### src/rtl/nibble_serial_adder_ctrl_if.sv
// Operand/result handshake bundle for nibble_serial_adder_ctrl.
// The sub field exists only when NIBBLE_SERIAL_ADDER_CTRL_SUB_EN is defined.
interface nibble_serial_adder_ctrl_if #(
    parameter int WIDTH = 8
);
    logic             in_valid;
    logic             in_ready;
    logic [WIDTH-1:0] a;
    logic [WIDTH-1:0] b;
    logic             c;
`ifdef NIBBLE_SERIAL_ADDER_CTRL_SUB_EN
    logic             sub;
`endif
    logic             out_valid;
    logic             out_ready;
    logic [WIDTH:0]   out;

`ifdef NIBBLE_SERIAL_ADDER_CTRL_SUB_EN
    modport master (
        output in_valid, a, b, c, sub, out_ready,
        input  in_ready, out_valid, out
    );
    modport slave (
        input  in_valid, a, b, c, sub, out_ready,
        output in_ready, out_valid, out
    );
`else
    modport master (
        output in_valid, a, b, c, out_ready,
        input  in_ready, out_valid, out
    );
    modport slave (
        input  in_valid, a, b, c, out_ready,
        output in_ready, out_valid, out
    );
`endif
endinterface

### src/rtl/nibble_serial_adder_ctrl.sv
// WIDTH-bit adder built from one 4-bit add slice, one nibble per clock, LSB first.
// Define NIBBLE_SERIAL_ADDER_CTRL_SUB_EN to add the sub (a-b) operand mode.
module nibble_serial_adder_ctrl #(
    parameter int WIDTH = 8
) (
    input  logic                             clk,
    input  logic                             rst,
    nibble_serial_adder_ctrl_if.slave        bus,
    output logic                             busy
);
    localparam int N    = WIDTH / 4;
    localparam int IDXW = (N > 1) ? $clog2(N) : 1;
    localparam logic [IDXW-1:0] LAST_IDX = IDXW'(N - 1);

    generate
        if (WIDTH < 4 || (WIDTH % 4) != 0) begin : g_bad_width
            $error("nibble_serial_adder_ctrl: WIDTH must be a multiple of 4 and >= 4");
        end
    endgenerate

    typedef enum logic [1:0] {
        IDLE = 2'd0,
        RUN  = 2'd1,
        DONE = 2'd2
    } state_t;

    state_t           state;
    state_t           state_nxt;
    logic [WIDTH-1:0] a_r;
    logic [WIDTH-1:0] b_r;
    logic             carry_r;
    logic [IDXW-1:0]  idx;
    logic [WIDTH:0]   out_r;
    logic             out_valid_r;
    logic             accept;
    logic             sub_in;
    logic [3:0]       a_nib;
    logic [3:0]       b_nib;
    logic [4:0]       nib_sum;

`ifdef NIBBLE_SERIAL_ADDER_CTRL_SUB_EN
    assign sub_in = bus.sub;
`else
    assign sub_in = 1'b0;
`endif

    assign accept = (state == IDLE) && bus.in_valid;

    // The single shared 4-bit add slice, fed by the nibble selected by idx.
    assign a_nib   = a_r[{idx, 2'b00} +: 4];
    assign b_nib   = b_r[{idx, 2'b00} +: 4];
    assign nib_sum = {1'b0, a_nib} + {1'b0, b_nib} + {4'b0000, carry_r};

    // NOTE: sequential state uses non-blocking assignments so every register
    // samples pre-edge values regardless of statement order.
    always_ff @(posedge clk) begin
        if (rst) begin
            state <= IDLE;
        end else begin
            state <= state_nxt;
        end
    end

    always_comb begin
        // NOTE: default assignment first, so no branch leaves state_nxt
        // unassigned and no latch is inferred.
        state_nxt = state;
        unique case (state)
            IDLE:    if (bus.in_valid)     state_nxt = RUN;
            RUN:     if (idx == LAST_IDX)  state_nxt = DONE;
            DONE:    if (bus.out_ready)    state_nxt = IDLE;
            default:                       state_nxt = IDLE;
        endcase
    end

    always_comb begin
        bus.in_ready = (state == IDLE);
        busy         = (state != IDLE);
    end

    assign bus.out       = out_r;
    assign bus.out_valid = out_valid_r;

    // Datapath: operand capture, per-nibble write-back and result handoff.
    always_ff @(posedge clk) begin
        if (rst) begin
            a_r         <= '0;
            b_r         <= '0;
            carry_r     <= 1'b0;
            idx         <= '0;
            out_r       <= '0;
            out_valid_r <= 1'b0;
        end else begin
            if (accept) begin
                a_r     <= bus.a;
                b_r     <= sub_in ? ~bus.b : bus.b;
                carry_r <= sub_in ? 1'b1 : bus.c;
                idx     <= '0;
            end

            if (state == RUN) begin
                out_r[{idx, 2'b00} +: 4] <= nib_sum[3:0];
                carry_r                  <= nib_sum[4];
                if (idx == LAST_IDX) begin
                    out_r[WIDTH] <= nib_sum[4];
                    out_valid_r  <= 1'b1;
                    idx          <= '0;
                end else begin
                    idx <= idx + IDXW'(1);
                end
            end

            if (state == DONE && bus.out_ready) begin
                out_valid_r <= 1'b0;
            end
        end
    end
endmodule

### src/flat_wrapper.sv
// flat-port wrapper written by rule: the top's interface ports become plain ports
module nibble_serial_adder_ctrl_flat 
#(
    parameter int WIDTH = 8
)
  (clk, rst, busy, bus_in_valid, bus_a, bus_b, bus_c, bus_out_ready, bus_in_ready, bus_out_valid, bus_out);
  nibble_serial_adder_ctrl_if #(.WIDTH(WIDTH)) bus_i ();
  input  logic clk;
  input  logic rst;
  output logic busy;
  input wire logic [$bits(bus_i.in_valid)-1:0] bus_in_valid;
  input wire logic [$bits(bus_i.a)-1:0] bus_a;
  input wire logic [$bits(bus_i.b)-1:0] bus_b;
  input wire logic [$bits(bus_i.c)-1:0] bus_c;
  input wire logic [$bits(bus_i.out_ready)-1:0] bus_out_ready;
  output wire logic [$bits(bus_i.in_ready)-1:0] bus_in_ready;
  output wire logic [$bits(bus_i.out_valid)-1:0] bus_out_valid;
  output wire logic [$bits(bus_i.out)-1:0] bus_out;
  assign bus_i.in_valid = bus_in_valid;
  assign bus_i.a = bus_a;
  assign bus_i.b = bus_b;
  assign bus_i.c = bus_c;
  assign bus_i.out_ready = bus_out_ready;
  assign bus_in_ready = bus_i.in_ready;
  assign bus_out_valid = bus_i.out_valid;
  assign bus_out = bus_i.out;
  nibble_serial_adder_ctrl #(.WIDTH(WIDTH)) u_core (.clk(clk), .rst(rst), .bus(bus_i), .busy(busy));
endmodule
### config.mk
export PLATFORM = ihp-sg13g2
export DESIGN_NAME = nibble_serial_adder_ctrl_flat
export DESIGN_NICKNAME = d
export VERILOG_FILES = /design/src/rtl/nibble_serial_adder_ctrl_if.sv /design/src/rtl/nibble_serial_adder_ctrl.sv /design/src/flat_wrapper.sv
export SDC_FILE = /design/constraint.sdc
export NUM_CORES = 1
export LEC_CHECK = 0
export ABC_AREA = 1
export ABC_CLOCK_PERIOD_IN_PS = 1200
export BUFFER_PORTS_ARGS = -buffer_cell sg13g2_buf_2
export CAP_MARGIN = 20
export CORE_MARGIN = 22
export CORE_UTILIZATION = 40
export DETAILED_ROUTE_END_ITERATION = 16
export GPL_ROUTABILITY_DRIVEN = 0
export MAX_ROUTING_LAYER = Metal4
export PLACE_DENSITY = 0.64
export SYNTH_ARGS = -nofsm -noshare
export SYNTH_HDL_FRONTEND = slang
export SYNTH_SLANG_ARGS = --single-unit
### constraint.sdc
create_clock -name clk -period 1.2 [get_ports clk]
set_clock_uncertainty 0.05 [all_clocks]
set_input_delay 0.12 -clock clk [delete_from_list [all_inputs] [get_ports clk]]
set_output_delay 0.12 -clock clk [all_outputs]
set_load 0.05 [all_outputs]
---- Word level (Yosys, flattened, before mapping) ----
Index checks and enable logic that the tools add are counted.
storage, ports and cells
  register bits ........................... 30
  latch bits .............................. 0
  bits in writable memories ............... 0
  memory bits (read-only) ................. 0
  bits of input ports ..................... 21
  output and inout port bits .............. 12
  logic and storage cells ................. 39
  memories kept ........................... 0
operators by class
  add/subtract/negate cells ............... 4
  multipliers ............................. 0
  divide/modulo/power cells ............... 0
  order comparisons ....................... 0
  equal/unequal tests ..................... 5
  shifts and indexed selects .............. 4
  mux-type cells .......................... 11
  bitwise logic cells ..................... 0
  reductions and logical operators ........ 8
operator list
  cell                     number
  $shiftx A8 B4 Y4         2
  $bwmux W9                1
  $shift A4 B5 Y9 const A  1
  $shiftx A4 B5 Y9         1
  $mux W1                  6
  $mux W2                  3
  $pmux W2 S3              1
  $add A4 B4 Y5            1
  $add A5 B1 Y5            1
  $neg A3 Y5               1
  $ne A2 B2 Y1 const B     2
  $reduce_bool A2 Y1       2
  $reduce_and A3 Y1        1
  $eq A2 B1 Y1 const B     1
  $eq A2 B2 Y1 const B     1
  $logic_and A1 B1 Y1      2
  $logic_not A2 Y1         1
  $ne A2 B1 Y1 const B     1
  $reduce_and A2 Y1        1
  $reduce_or A2 Y1         1
  $add A1 B1 Y1 const B    1

---- Logic depth before layout (Yosys ltp) ----
Gate-level depths: netlist of the first run.
  depth after elaboration ................. 6
  depth in mapped cells ................... 11
  mapped depth without buffers ............ 11

---- Worst setup path after synthesis of the first run ----
OpenSTA, ideal clock, no wires.
  path kind ............................... register to register
  start ................................... register u_core.state[1]
  end ..................................... register u_core.a_r[2]
  setup time .............................. 0.126 ns
  arrival time ............................ 1.125 ns
  data required time ...................... 1.024 ns
  path slack .............................. -0.101 ns
  cell stages (with the launch flop) ...... 6
  path buffers ............................ 1
  period minus slack after synthesis ...... 1.301 ns
  cells stage by stage .................... dfrbpq_1 nor2_1 nand2_1 buf_1 o21ai_1 a21oi_1
between the ends
  longest elaborated chain between the ends .. 2
ends and longest elaborated chain
  element                   line                            text
  start: declaration        nibble_serial_adder_ctrl.sv:27  state_t state;
  start signal: assignment  nibble_serial_adder_ctrl.sv:60  state <= state_nxt;
  $logic_not A2 Y1          n/a
  named net bus_in_ready    flat_wrapper.sv:16              output wire logic [$bits(bus_i.in_ready)-1:0] bus_in_ready;
  $logic_and A1 B1 Y1       nibble_serial_adder_ctrl.sv:47  assign accept = (state == IDLE) && bus.in_valid;
  end signal: assignment    nibble_serial_adder_ctrl.sv:95  a_r <= bus.a;
  end: declaration          nibble_serial_adder_ctrl.sv:29  logic [WIDTH-1:0] a_r;
The timed path passes the listed nets, and every way through them passes these cells.
A chain may end at the register's enable or synchronous reset.

---- Worst setup path after layout of the first run ----
  start ................................... register u_core.idx
  end ..................................... register u_core.carry_r
between the ends
  longest elaborated chain between the ends .. 4
  elaborated cells between the ends (all ways) .. 5
  those cells by class .................... add/sub: 2; shift: 2; mux: 1
ends and longest elaborated chain
  element                                     line                                                            text
  start: declaration                          nibble_serial_adder_ctrl.sv:32                                  logic [IDXW-1:0] idx;
  start signal: assignment                    nibble_serial_adder_ctrl.sv:109                                 idx <= idx + IDXW'(1);
  $shiftx A8 B4 Y4, on equally long branches  nibble_serial_adder_ctrl.sv:50, nibble_serial_adder_ctrl.sv:51
  $add A4 B4 Y5 (*)                           nibble_serial_adder_ctrl.sv:52                                  assign nib_sum = {1'b0, a_nib} + {1'b0, b_nib} + {4'b0000, carry_r};
  $add A5 B1 Y5 (*)                           nibble_serial_adder_ctrl.sv:52
  $mux W1 (*)                                 nibble_serial_adder_ctrl.sv:101                                 if (state == RUN) begin
  end signal: assignment                      nibble_serial_adder_ctrl.sv:97                                  carry_r <= sub_in ? 1'b1 : bus.c;
  end signal: assignment                      nibble_serial_adder_ctrl.sv:103                                 carry_r <= nib_sum[4];
  end: declaration                            nibble_serial_adder_ctrl.sv:31                                  logic carry_r;
Mark *: on every way between the ends. The rest lies on a longest branch, timed or not.

==> results of run 1 <==
[report_power, final]
group | switching, mW | internal, mW | total (mW)
Sequential | 0.0290 | 1.45 | 1.48
Combinational | 0.210 | 0.129 | 0.340
Clock | 0.234 | 0.278 | 0.513
[per-stage QoR]
stage	util (%)	std cells	hold WS [ps]	setup slack [ps]	power, mW
6_report	53.7	259	50.8	35.2	2.33
3_3_place_gp	50.5	245	229	53.7	1.81
2_1_floorplan	-	203	120	49.2	1.71
4_1_cts	53.0	257	39.1	29.1	2.34
3_5_place_dp	50.5	245	225	9.93	1.82
5_1_grt	53.7	259	40.8	-62.6	2.44
[repair_timing]
item	in CTS	in global routing
pin swaps	0	7
setup endpoints to repair	3	6
setup buffers	0	2
resized for setup	1	10
hold buffers	1	0
endpoints found under the hold margin	1	0
[cells by family after synthesis]
family | count (synthesis) | synth area share [%]
and+or+nand+nor | 41 | 12.2
other | 1 | 0.270
xor gates and xnor gates | 5 | 2.70
DFF | 30 | 54.7
buffers and inverters | 35 | 8.97
AOI/OAI and AO/OA | 62 | 21.2
[final cells by class]
class,instances,area share (%)
flip-flops and latches,30,42.3
multi-input cells,108,28.8
repair buffers,52,14.1
tie cells,30,6.26
inverters,28,4.54
clock buffers,9,3.75
clock inverters,2,0.313
[worst min-delay path by stage]
stage | startpoint | end | slack (ps) | depth (start not counted)
floorplan | rst | u_core.carry_r | 120 | 1
global placement | u_core.a_r[7] | u_core.a_r[7] | 230 | 2
global route | bus_a[5] | u_core.a_r[5] | 40 | 3
finish | bus_b[4] | u_core.b_r[4] | 50 | 3
CTS | bus_b[4] | u_core.b_r[4] | 40 | 3
detailed placement | rst | u_core.carry_r | 230 | 2
[placed cells by master (no fill, tap or decap), types with 3 or more instances in the layout]
master / count
tiehi: 30
dfrbpq_1: 29
buf_1: 11
nand3_1: 3
buf_2: 36
nand2b_1: 3
nor2_1: 8
buf_4: 12
a21oi_1: 28
nand2_2: 9
xnor2_1: 4
nand2_1: 14
inv_1: 29
o21ai_1: 31
[critical path, stage by stage (launching register included)]
cell	delay [ps]
dfrbpq_2	240
nand2_1	80
nand2_2	50
nor2_1	50
o21ai_1	140
nand2_2	80
nand3_1	50
nand3_1	140
nand2_2	80
nand2_2	50
a21oi_2	50
[routing by layer]
metal,part of all wire [%],GRT usage (%)
Metal5,0,-
Metal3,39,6.53
Metal2,61,12.1
Metal4,0.68,0
[state kept, by name, summed over array words and instances, names as in the netlist]
| register | count |
|---|---|
| u_core.state | 2 |
| u_core.carry_r | 1 |
| u_core.b_r | 8 |
| u_core.bus.out_valid | 1 |
| u_core.a_r | 8 |
| u_core.idx | 1 |
| u_core.bus.out | 9 |
==> flow_metrics.tcl, run 1 <==
set metrics [dict create \
    power.leakage_nw 200 \
    wl_metal2_um 2840 \
    firstDrtPassIters 3 \
    synthCells 174 \
    cp-startpoint "u_core.idx" \
    period_needed_ps 1160 \
    drv_fanout 0 \
    post-dp-hpwl_um 3750 \
    rsz0062_at_grt "true" \
    yosysTopAreaCellShare_pct 54.7 \
    setup_viol 0 \
    syn_avg_cell_area_um2 15.5 \
    port_buffers 32 \
    r2r-end "u_core.carry_r" \
    r2r_setup_slack_ps 40 \
    coreArea_um2 6480 \
    grt_max_degree 9 \
    slew_headroom_pct 92.4 \
    critPathKind "reg -> reg" \
    reg2regPathDepth 10 \
    ys_seq_area_share_pct 54.7 \
    finalMaxSlewViolations 0 \
    crit_path_end_kind "register" \
    via_per_inst 4.81 \
    die_area_um2 15900 \
    hold_path_class "in -> reg" \
    synthFlopType "dfrbpq_1" \
    clock_latency_ps 220 \
    n_antenna_cell 0 \
    r2r_start "u_core.idx" \
    required_ps 1250 \
    endpoint "u_core.carry_r" \
    cts_sinks 30 \
    multi_input_area_um2 1000 \
    cts_root_buf "buf_4" \
    fillers 390 \
    power_density_nw_per_um2 670 \
    finalNetCount 280 \
    drc_errors 0 \
    overflow 0 \
    worst_slew_pin_slew_ps 190 \
    yosysUniqueCellTypes 18 \
    cts_tree "built" \
    ff_latch_area_um2 1470 \
    start_util_pct 41.5 \
    final_area_um2 3480 \
    drtIter0Drc 29 \
    ios 33 \
    synthTopCellsByArea "dfrbpq_1 55%, o21ai_1 10%, a21oi_1 9.8%, inv_1 5.7%, nand2_1 5.4%" \
    critPathLaunchType "register" \
    post-route-period-util_pct 97.1 \
    yosysTopAreaCell "dfrbpq_1" \
    maxCapViolations 0 \
    max_freq_mhz 858 \
    drive_above_1_share_pct 24.3 \
    wire_per_inst_um 18.1 \
    num_rows 21 \
    dpl_cell_area_um2 3270 \
    yosys-top-cells-count "31 x o21ai_1, 30 x dfrbpq_1, 29 x a21oi_1" \
    antenna_found_initial 0 \
    num_tap_cells 0 \
    die_h_um 126 \
    yosysMostFrequentCell "o21ai_1" \
    cts_buffers 9 \
    route.vias.total 1246 \
    syn_to_final_growth_pct 29.4 \
    totalWireLength_um 4680 \
    path_max_fanout 7 \
    dr_wl_metal4_um 32 \
    cp.arrival_ps 1220 \
    synth_area_um2 2690 \
    fin_setup_tns_ps 0 \
    hold_viol 0 \
    grt_pass1_wl_um 7650 \
    ant_nets 0 \
    status "finished, final reports clean" \
    grt_pass1_vias 1308 \
    ys_warn_count 1 \
    vdd.ir_drop.worst_v 0.00854 \
    grt_use_total_pct 6.24 \
    die_w_um 126 \
    synth_seq_cells 30 \
    htree_levels 3 \
    metal3_length_um 1810 \
    path_clk_slew_ps 40 \
    cts.path.max_buffers 2 \
]
No activity file was read; power rests on OpenSTA's default activity.
==> run 2, diff against run 1 <==
ABC_CLOCK_PERIOD_IN_PS = 1150   (was 1200)
PLACE_DENSITY = 0.62   (was 0.64)
clock period = 1.15 ns   (was 1.2 ns; I/O delays follow)
==> flow_metrics.tcl, run 2 (synthesis results as in run 1) <==
set metrics [dict create \
    drc_errors 0 \
    preCtsSetupSlack_ps -14.8 \
    port_buffers 32 \
    final_cell_mix "35 x buf_2, 31 x o21ai_1, 30 x tiehi" \
    critPathKind "reg -> reg" \
    required_ps 1200 \
    cts_buffers 9 \
    overflow 0 \
    die_h_um 126 \
    finalNetCount 283 \
    r2r_setup_slack_ps 6 \
    cts_root_buf "buf_4" \
    finalMaxSlewViolations 0 \
    hold_path_class "in -> reg" \
    die_w_um 126 \
    fin_setup_tns_ps 0 \
    cts.path.max_buffers 2 \
    syn_to_final_growth_pct 29.8 \
    cts_sinks 30 \
    power.leakage_nw 199 \
    final_common_cell "buf_2" \
    num_rows 21 \
    num_tap_cells 0 \
    maxCapViolations 0 \
    rsz0062_at_grt "true" \
    grt_pass1_wl_um 8010 \
    coreArea_um2 6480 \
    via_per_inst 4.85 \
    post-dp-hpwl_um 3920 \
    p_total_mw 2.43 \
    power_density_nw_per_um2 697 \
    ios 33 \
    setup_viol 0 \
    worst_slew_pin_slew_ps 189 \
    start_util_pct 41.5 \
    hold_viol 0 \
    largest_register_ffs 9 \
    vdd.ir_drop.worst_v 0.00560 \
    drive_above_1_share_pct 23.3 \
    path_max_fanout 7 \
    htree_levels 3 \
    clock_latency_ps 210 \
    max_freq_mhz 874 \
    route.vias.total 1270 \
    ant_nets 0 \
    die_area_um2 15900 \
    critPathLaunchType "register" \
    post-route-period-util_pct 99.5 \
    cp.arrival_ps 1190 \
    slew_headroom_pct 92.4 \
    antenna_found_initial 0 \
    totalWireLength_um 4910 \
    wire_per_inst_um 18.7 \
    path_clk_slew_ps 40 \
    grt_use_total_pct 6.49 \
    hold_slack_ps 49.2 \
    ff_latch_area_um2 1470 \
    drtIter0Drc 46 \
    multi_input_area_um2 1010 \
    crit_path_end_kind "register" \
    n_antenna_cell 0 \
    fin_ws_ps 5.79 \
    grt_pass1_vias 1353 \
    grt_max_degree 9 \
    firstDrtPassIters 4 \
    status "finished, final reports clean" \
    fillers 394 \
    cts_tree "built" \
    period_needed_ps 1140 \
    drv_fanout 0 \
]
==> run 2: cell types whose count changed in the layout (fill, tap and decap cells not counted) <==
cell,delta
buf_1,+6
buf_2,-1
buf_4,-2
nor2_1,-1
nor2_2,+1
==> run 2: worst paths after layout <==
| path | start | cells after the start | to |
|---|---|---|---|
| min | bus_a[0] | 3 | u_core.a_r[0] |
| min reg2reg | u_core.b_r[2] | 2 | u_core.b_r[2] |
| max reg2reg | u_core.idx | 8 | u_core.carry_r |
| max | u_core.idx | 8 | u_core.carry_r |
==> run 2: worst max-delay path, stage by stage, from the launching register on <==
cell and delay (ps):
dfrbpq_2 220, o21ai_1 160, xnor2_1 150, nand2_2 80, nand3_1 60, nand3_1 130, nand2_2 70, nand2_2 50
a21oi_2 50
==> run 2: where the power goes <==
group          total, mW  internal, mW  switching, mW
sequential          1.54          1.51         0.0304
combinational      0.354         0.132          0.221
clock              0.534         0.290          0.243
total               2.43          1.94          0.495
==> run 2: stage by stage <==
stage               cell area, um^2  utilization, %  std cells
floorplan                      2900               -        203
global placement               3280            50.6        249
detailed placement             3280            50.6        249
CTS                            3440            53.1        261
global route                   3490            53.9        262
finish                         3490            53.9        262
==> run 2: area by class of cell <==
| cell class | count | area share (%) |
|---|---|---|
| tie cells | 30 | 6.24 |
| flip-flops and latches | 30 | 42.2 |
| repair buffers | 55 | 14.2 |
| inverters | 28 | 4.52 |
| multi-input cells | 108 | 28.8 |
| clock inverters | 2 | 0.312 |
| clock buffers | 9 | 3.74 |
==> run 2: timing repair <==
action	CTS	global route
hold buffers	1	0
resized for setup	1	12
pin swaps	0	4
setup buffers	0	1
hold endpoints to repair	1	0
setup endpoints to repair	4	6
cloned	0	0
==> run 2: per-layer routing <==
metal / wire [um] / track usage, %
Metal5: 0 / -
Metal2: 2930 / 12.9
Metal3: 1920 / 6.53
Metal4: 49 / 0
==> run 3, diff against run 2 <==
--- a/config.mk
+++ b/config.mk
@@ -7,3 +7,2 @@
 export LEC_CHECK = 0
-export ABC_AREA = 1
 export ABC_CLOCK_PERIOD_IN_PS = 1150
@@ -16,3 +15,3 @@
 export MAX_ROUTING_LAYER = Metal4
-export PLACE_DENSITY = 0.62
+export PLACE_DENSITY = 0.61
 export SYNTH_ARGS = -nofsm -noshare
==> constraint.sdc (replaced) <==
create_clock -name clk -period 1.15 [get_ports clk]
set_clock_uncertainty 0.05 [all_clocks]
set_input_delay 0.23 -clock clk [delete_from_list [all_inputs] [get_ports clk]]
set_output_delay 0.23 -clock clk [all_outputs]
set_load 0.05 [all_outputs]
==> flow_metrics.tcl, run 3 <==
set metrics [dict create \
    status "finished with violations" \
    violations "negative setup slack" \
    die_area_um2 16900 \
    post-route-period-util_pct 102 \
    port_buffers 32 \
    maxCapViolations 0 \
    coreArea_um2 7110 \
    final_common_cell "buf_2" \
    synth-simple-area-share_pct 26.8 \
    die_h_um 130 \
    synth_mux_area_share_pct 3.19 \
    hold_slack_ps 128 \
    grt_use_total_pct 6.52 \
    period_needed_ps 1170 \
    power_density_nw_per_um2 645 \
    ys_seq_area_share_pct 49.8 \
    overflow 0 \
    drtIter0Drc 40 \
    antenna_found_initial 0 \
    cts_tree "built" \
    wl_metal2_um 2920 \
    yosysMostFrequentCell "nand2_1" \
    syn_avg_cell_area_um2 15.9 \
    finalMaxSlewViolations 0 \
    yosysTopAreaCell "dfrbpq_1" \
    worst_slew_pin_slew_ps 180 \
    num_rows 22 \
    drv_fanout 0 \
    yosys-top-cells-count "36 x nand2_1, 30 x dfrbpq_1, 25 x a21oi_1" \
    wire_per_inst_um 19.3 \
    synth_seq_cells 30 \
    required_ps 1210 \
    cts_root_buf "buf_4" \
    ios 33 \
    via_per_inst 5.06 \
    fin_ws_ps -20.2 \
    die_w_um 130 \
    synthFlopType "dfrbpq_1" \
    max_stage_delay_ps 210 \
    final_util_pct 53.5 \
    path_max_fanout 5 \
    totalWireLength_um 5470 \
    slew_headroom_pct 92.8 \
    synth_area_um2 2950 \
    synthCells 186 \
    syn_to_final_growth_pct 28.7 \
    start_util_pct 41.6 \
    dr_wl_metal4_um 42 \
    clock_latency_ps 220 \
    cts_buffers 9 \
    final_cell_mix "37 x buf_2, 36 x nand2_1, 30 x tiehi" \
    synth_comb_area_leader "simple AND/OR/NAND/NOR gates" \
    max_freq_mhz 855 \
    firstDrtPassIters 4 \
    power.leakage_nw 217 \
    rsz0062_at_grt "true" \
    crit_chain "buf_8, nor2b_1, a22oi_1, a221oi_1, buf_2, buf_1, and4_1, nor4_2" \
    cts.path.max_buffers 2 \
    r2r_start "u_core.idx" \
    cp.arrival_ps 1230 \
    vdd.ir_drop.worst_v 0.00836 \
    route.vias.total 1431 \
    preCtsSetupSlack_ps -73.3 \
    cp_slowest_cell "dfrbpq_2" \
    num_tap_cells 0 \
    crit_path_end_kind "register" \
    n_antenna_cell 0 \
    cp-startpoint "u_core.idx" \
    ys_warn_count 1 \
    path_clk_slew_ps 40 \
    setup_viol 2 \
    synth_compound_area_share_pct 12.0 \
    grt_pass1_vias 1515 \
    synthTopCellsByArea "dfrbpq_1 50%, nand2_1 8.8%, a21oi_1 7.7%, nor2_1 3.9%, nor3_1 2.8%" \
    hold_viol 0 \
    metal3_length_um 2510 \
    finalNetCount 299 \
    grt_max_degree 9 \
    fin_setup_tns_ps -20.2 \
    hold_path_class "in -> reg" \
    critPathKind "reg -> reg" \
    drc_errors 0 \
    critPathLaunchType "register" \
    synth_xor_area_share_pct 3.93 \
    post-dp-hpwl_um 4300 \
    grt_pass1_wl_um 8710 \
    yosysTopAreaCellShare_pct 49.8 \
    cts_sinks 30 \
    holdBufCountCts 0 \
    drive_above_1_share_pct 19.8 \
    htree_levels 3 \
    min_from "bus_a[0]" \
    yosysUniqueCellTypes 28 \
    ant_nets 0 \
    largest_register_ffs 9 \
]
-- run 3: path summary, 6_finish.rpt --
| path | to | slack [ps] | cells after the start |
|---|---|---|---|
| worst max-delay path | u_core.bus.out[7] | -20 | 8 |
| worst min-delay path | u_core.a_r[0] | 130 | 3 |
| worst max register to register | u_core.bus.out[7] | -20 | 8 |
| worst min register to register | u_core.b_r[5] | 260 | 2 |
-- run 3: kinds of logic (layout without fill, tap and decap cells) --
family / after synthesis / count (layout)
AND/OR/NAND/NOR: 93 / 93
other: 1 / 30
multiplexers: 5 / 5
AO/OA/AOI/OAI: 37 / 37
XOR/XNOR: 8 / 8
buffers and inverters: 12 / 80
flip-flops: 30 / 30
-- run 3: through the flow --
stage,power (mW),instances,instance area (um^2)
after detailed placement,1.86,263,3560
after CTS,2.47,282,3770
after floorplan,1.76,215,3170
final,2.45,283,3800
after global placement,1.86,263,3560
after global routing,2.56,283,3800
-- run 3: layout make-up --
type	instances	area (um^2)
Inverter	4	21.8
Multi-Input combinational cell	143	1380
Sequential cell	30	1470
Clock inverter	2	10.9
Fill cell	444	3300
Tie cell	30	218
Timing Repair Buffer	60	533
Clock buffer	14	167
-- run 3: timing repair --
item / in CTS / in global routing
hold endpoints to repair: 0 / 0
endpoints found under the setup margin: 4 / 5
setup buffers: 3 / 1
gates resized for setup: 1 / 3
pin swaps: 1 / 5
-- run 3: power by group --
group	switching [mW]	internal, mW
clock	0.257	0.339
sequential	0.0294	1.49
combinational	0.194	0.141
total	0.480	1.97
-- run 3: layer usage --
metal / track usage, % / vias up / share of wire (%)
Metal1: - / 823 / -
Metal2: 11.4 / 602 / 53
Metal3: 7.73 / 6 / 46
Metal4: 0 / 0 / 0.77
Metal5: - / - / 0
-- run 3: critical path, delay by kind of cell (launching register included) --
family,cells,cell delay (ps)
AO/OA/AOI/OAI,2,250
buffers and inverters,3,290
AND/OR/NAND/NOR,3,260
flip-flops,1,210
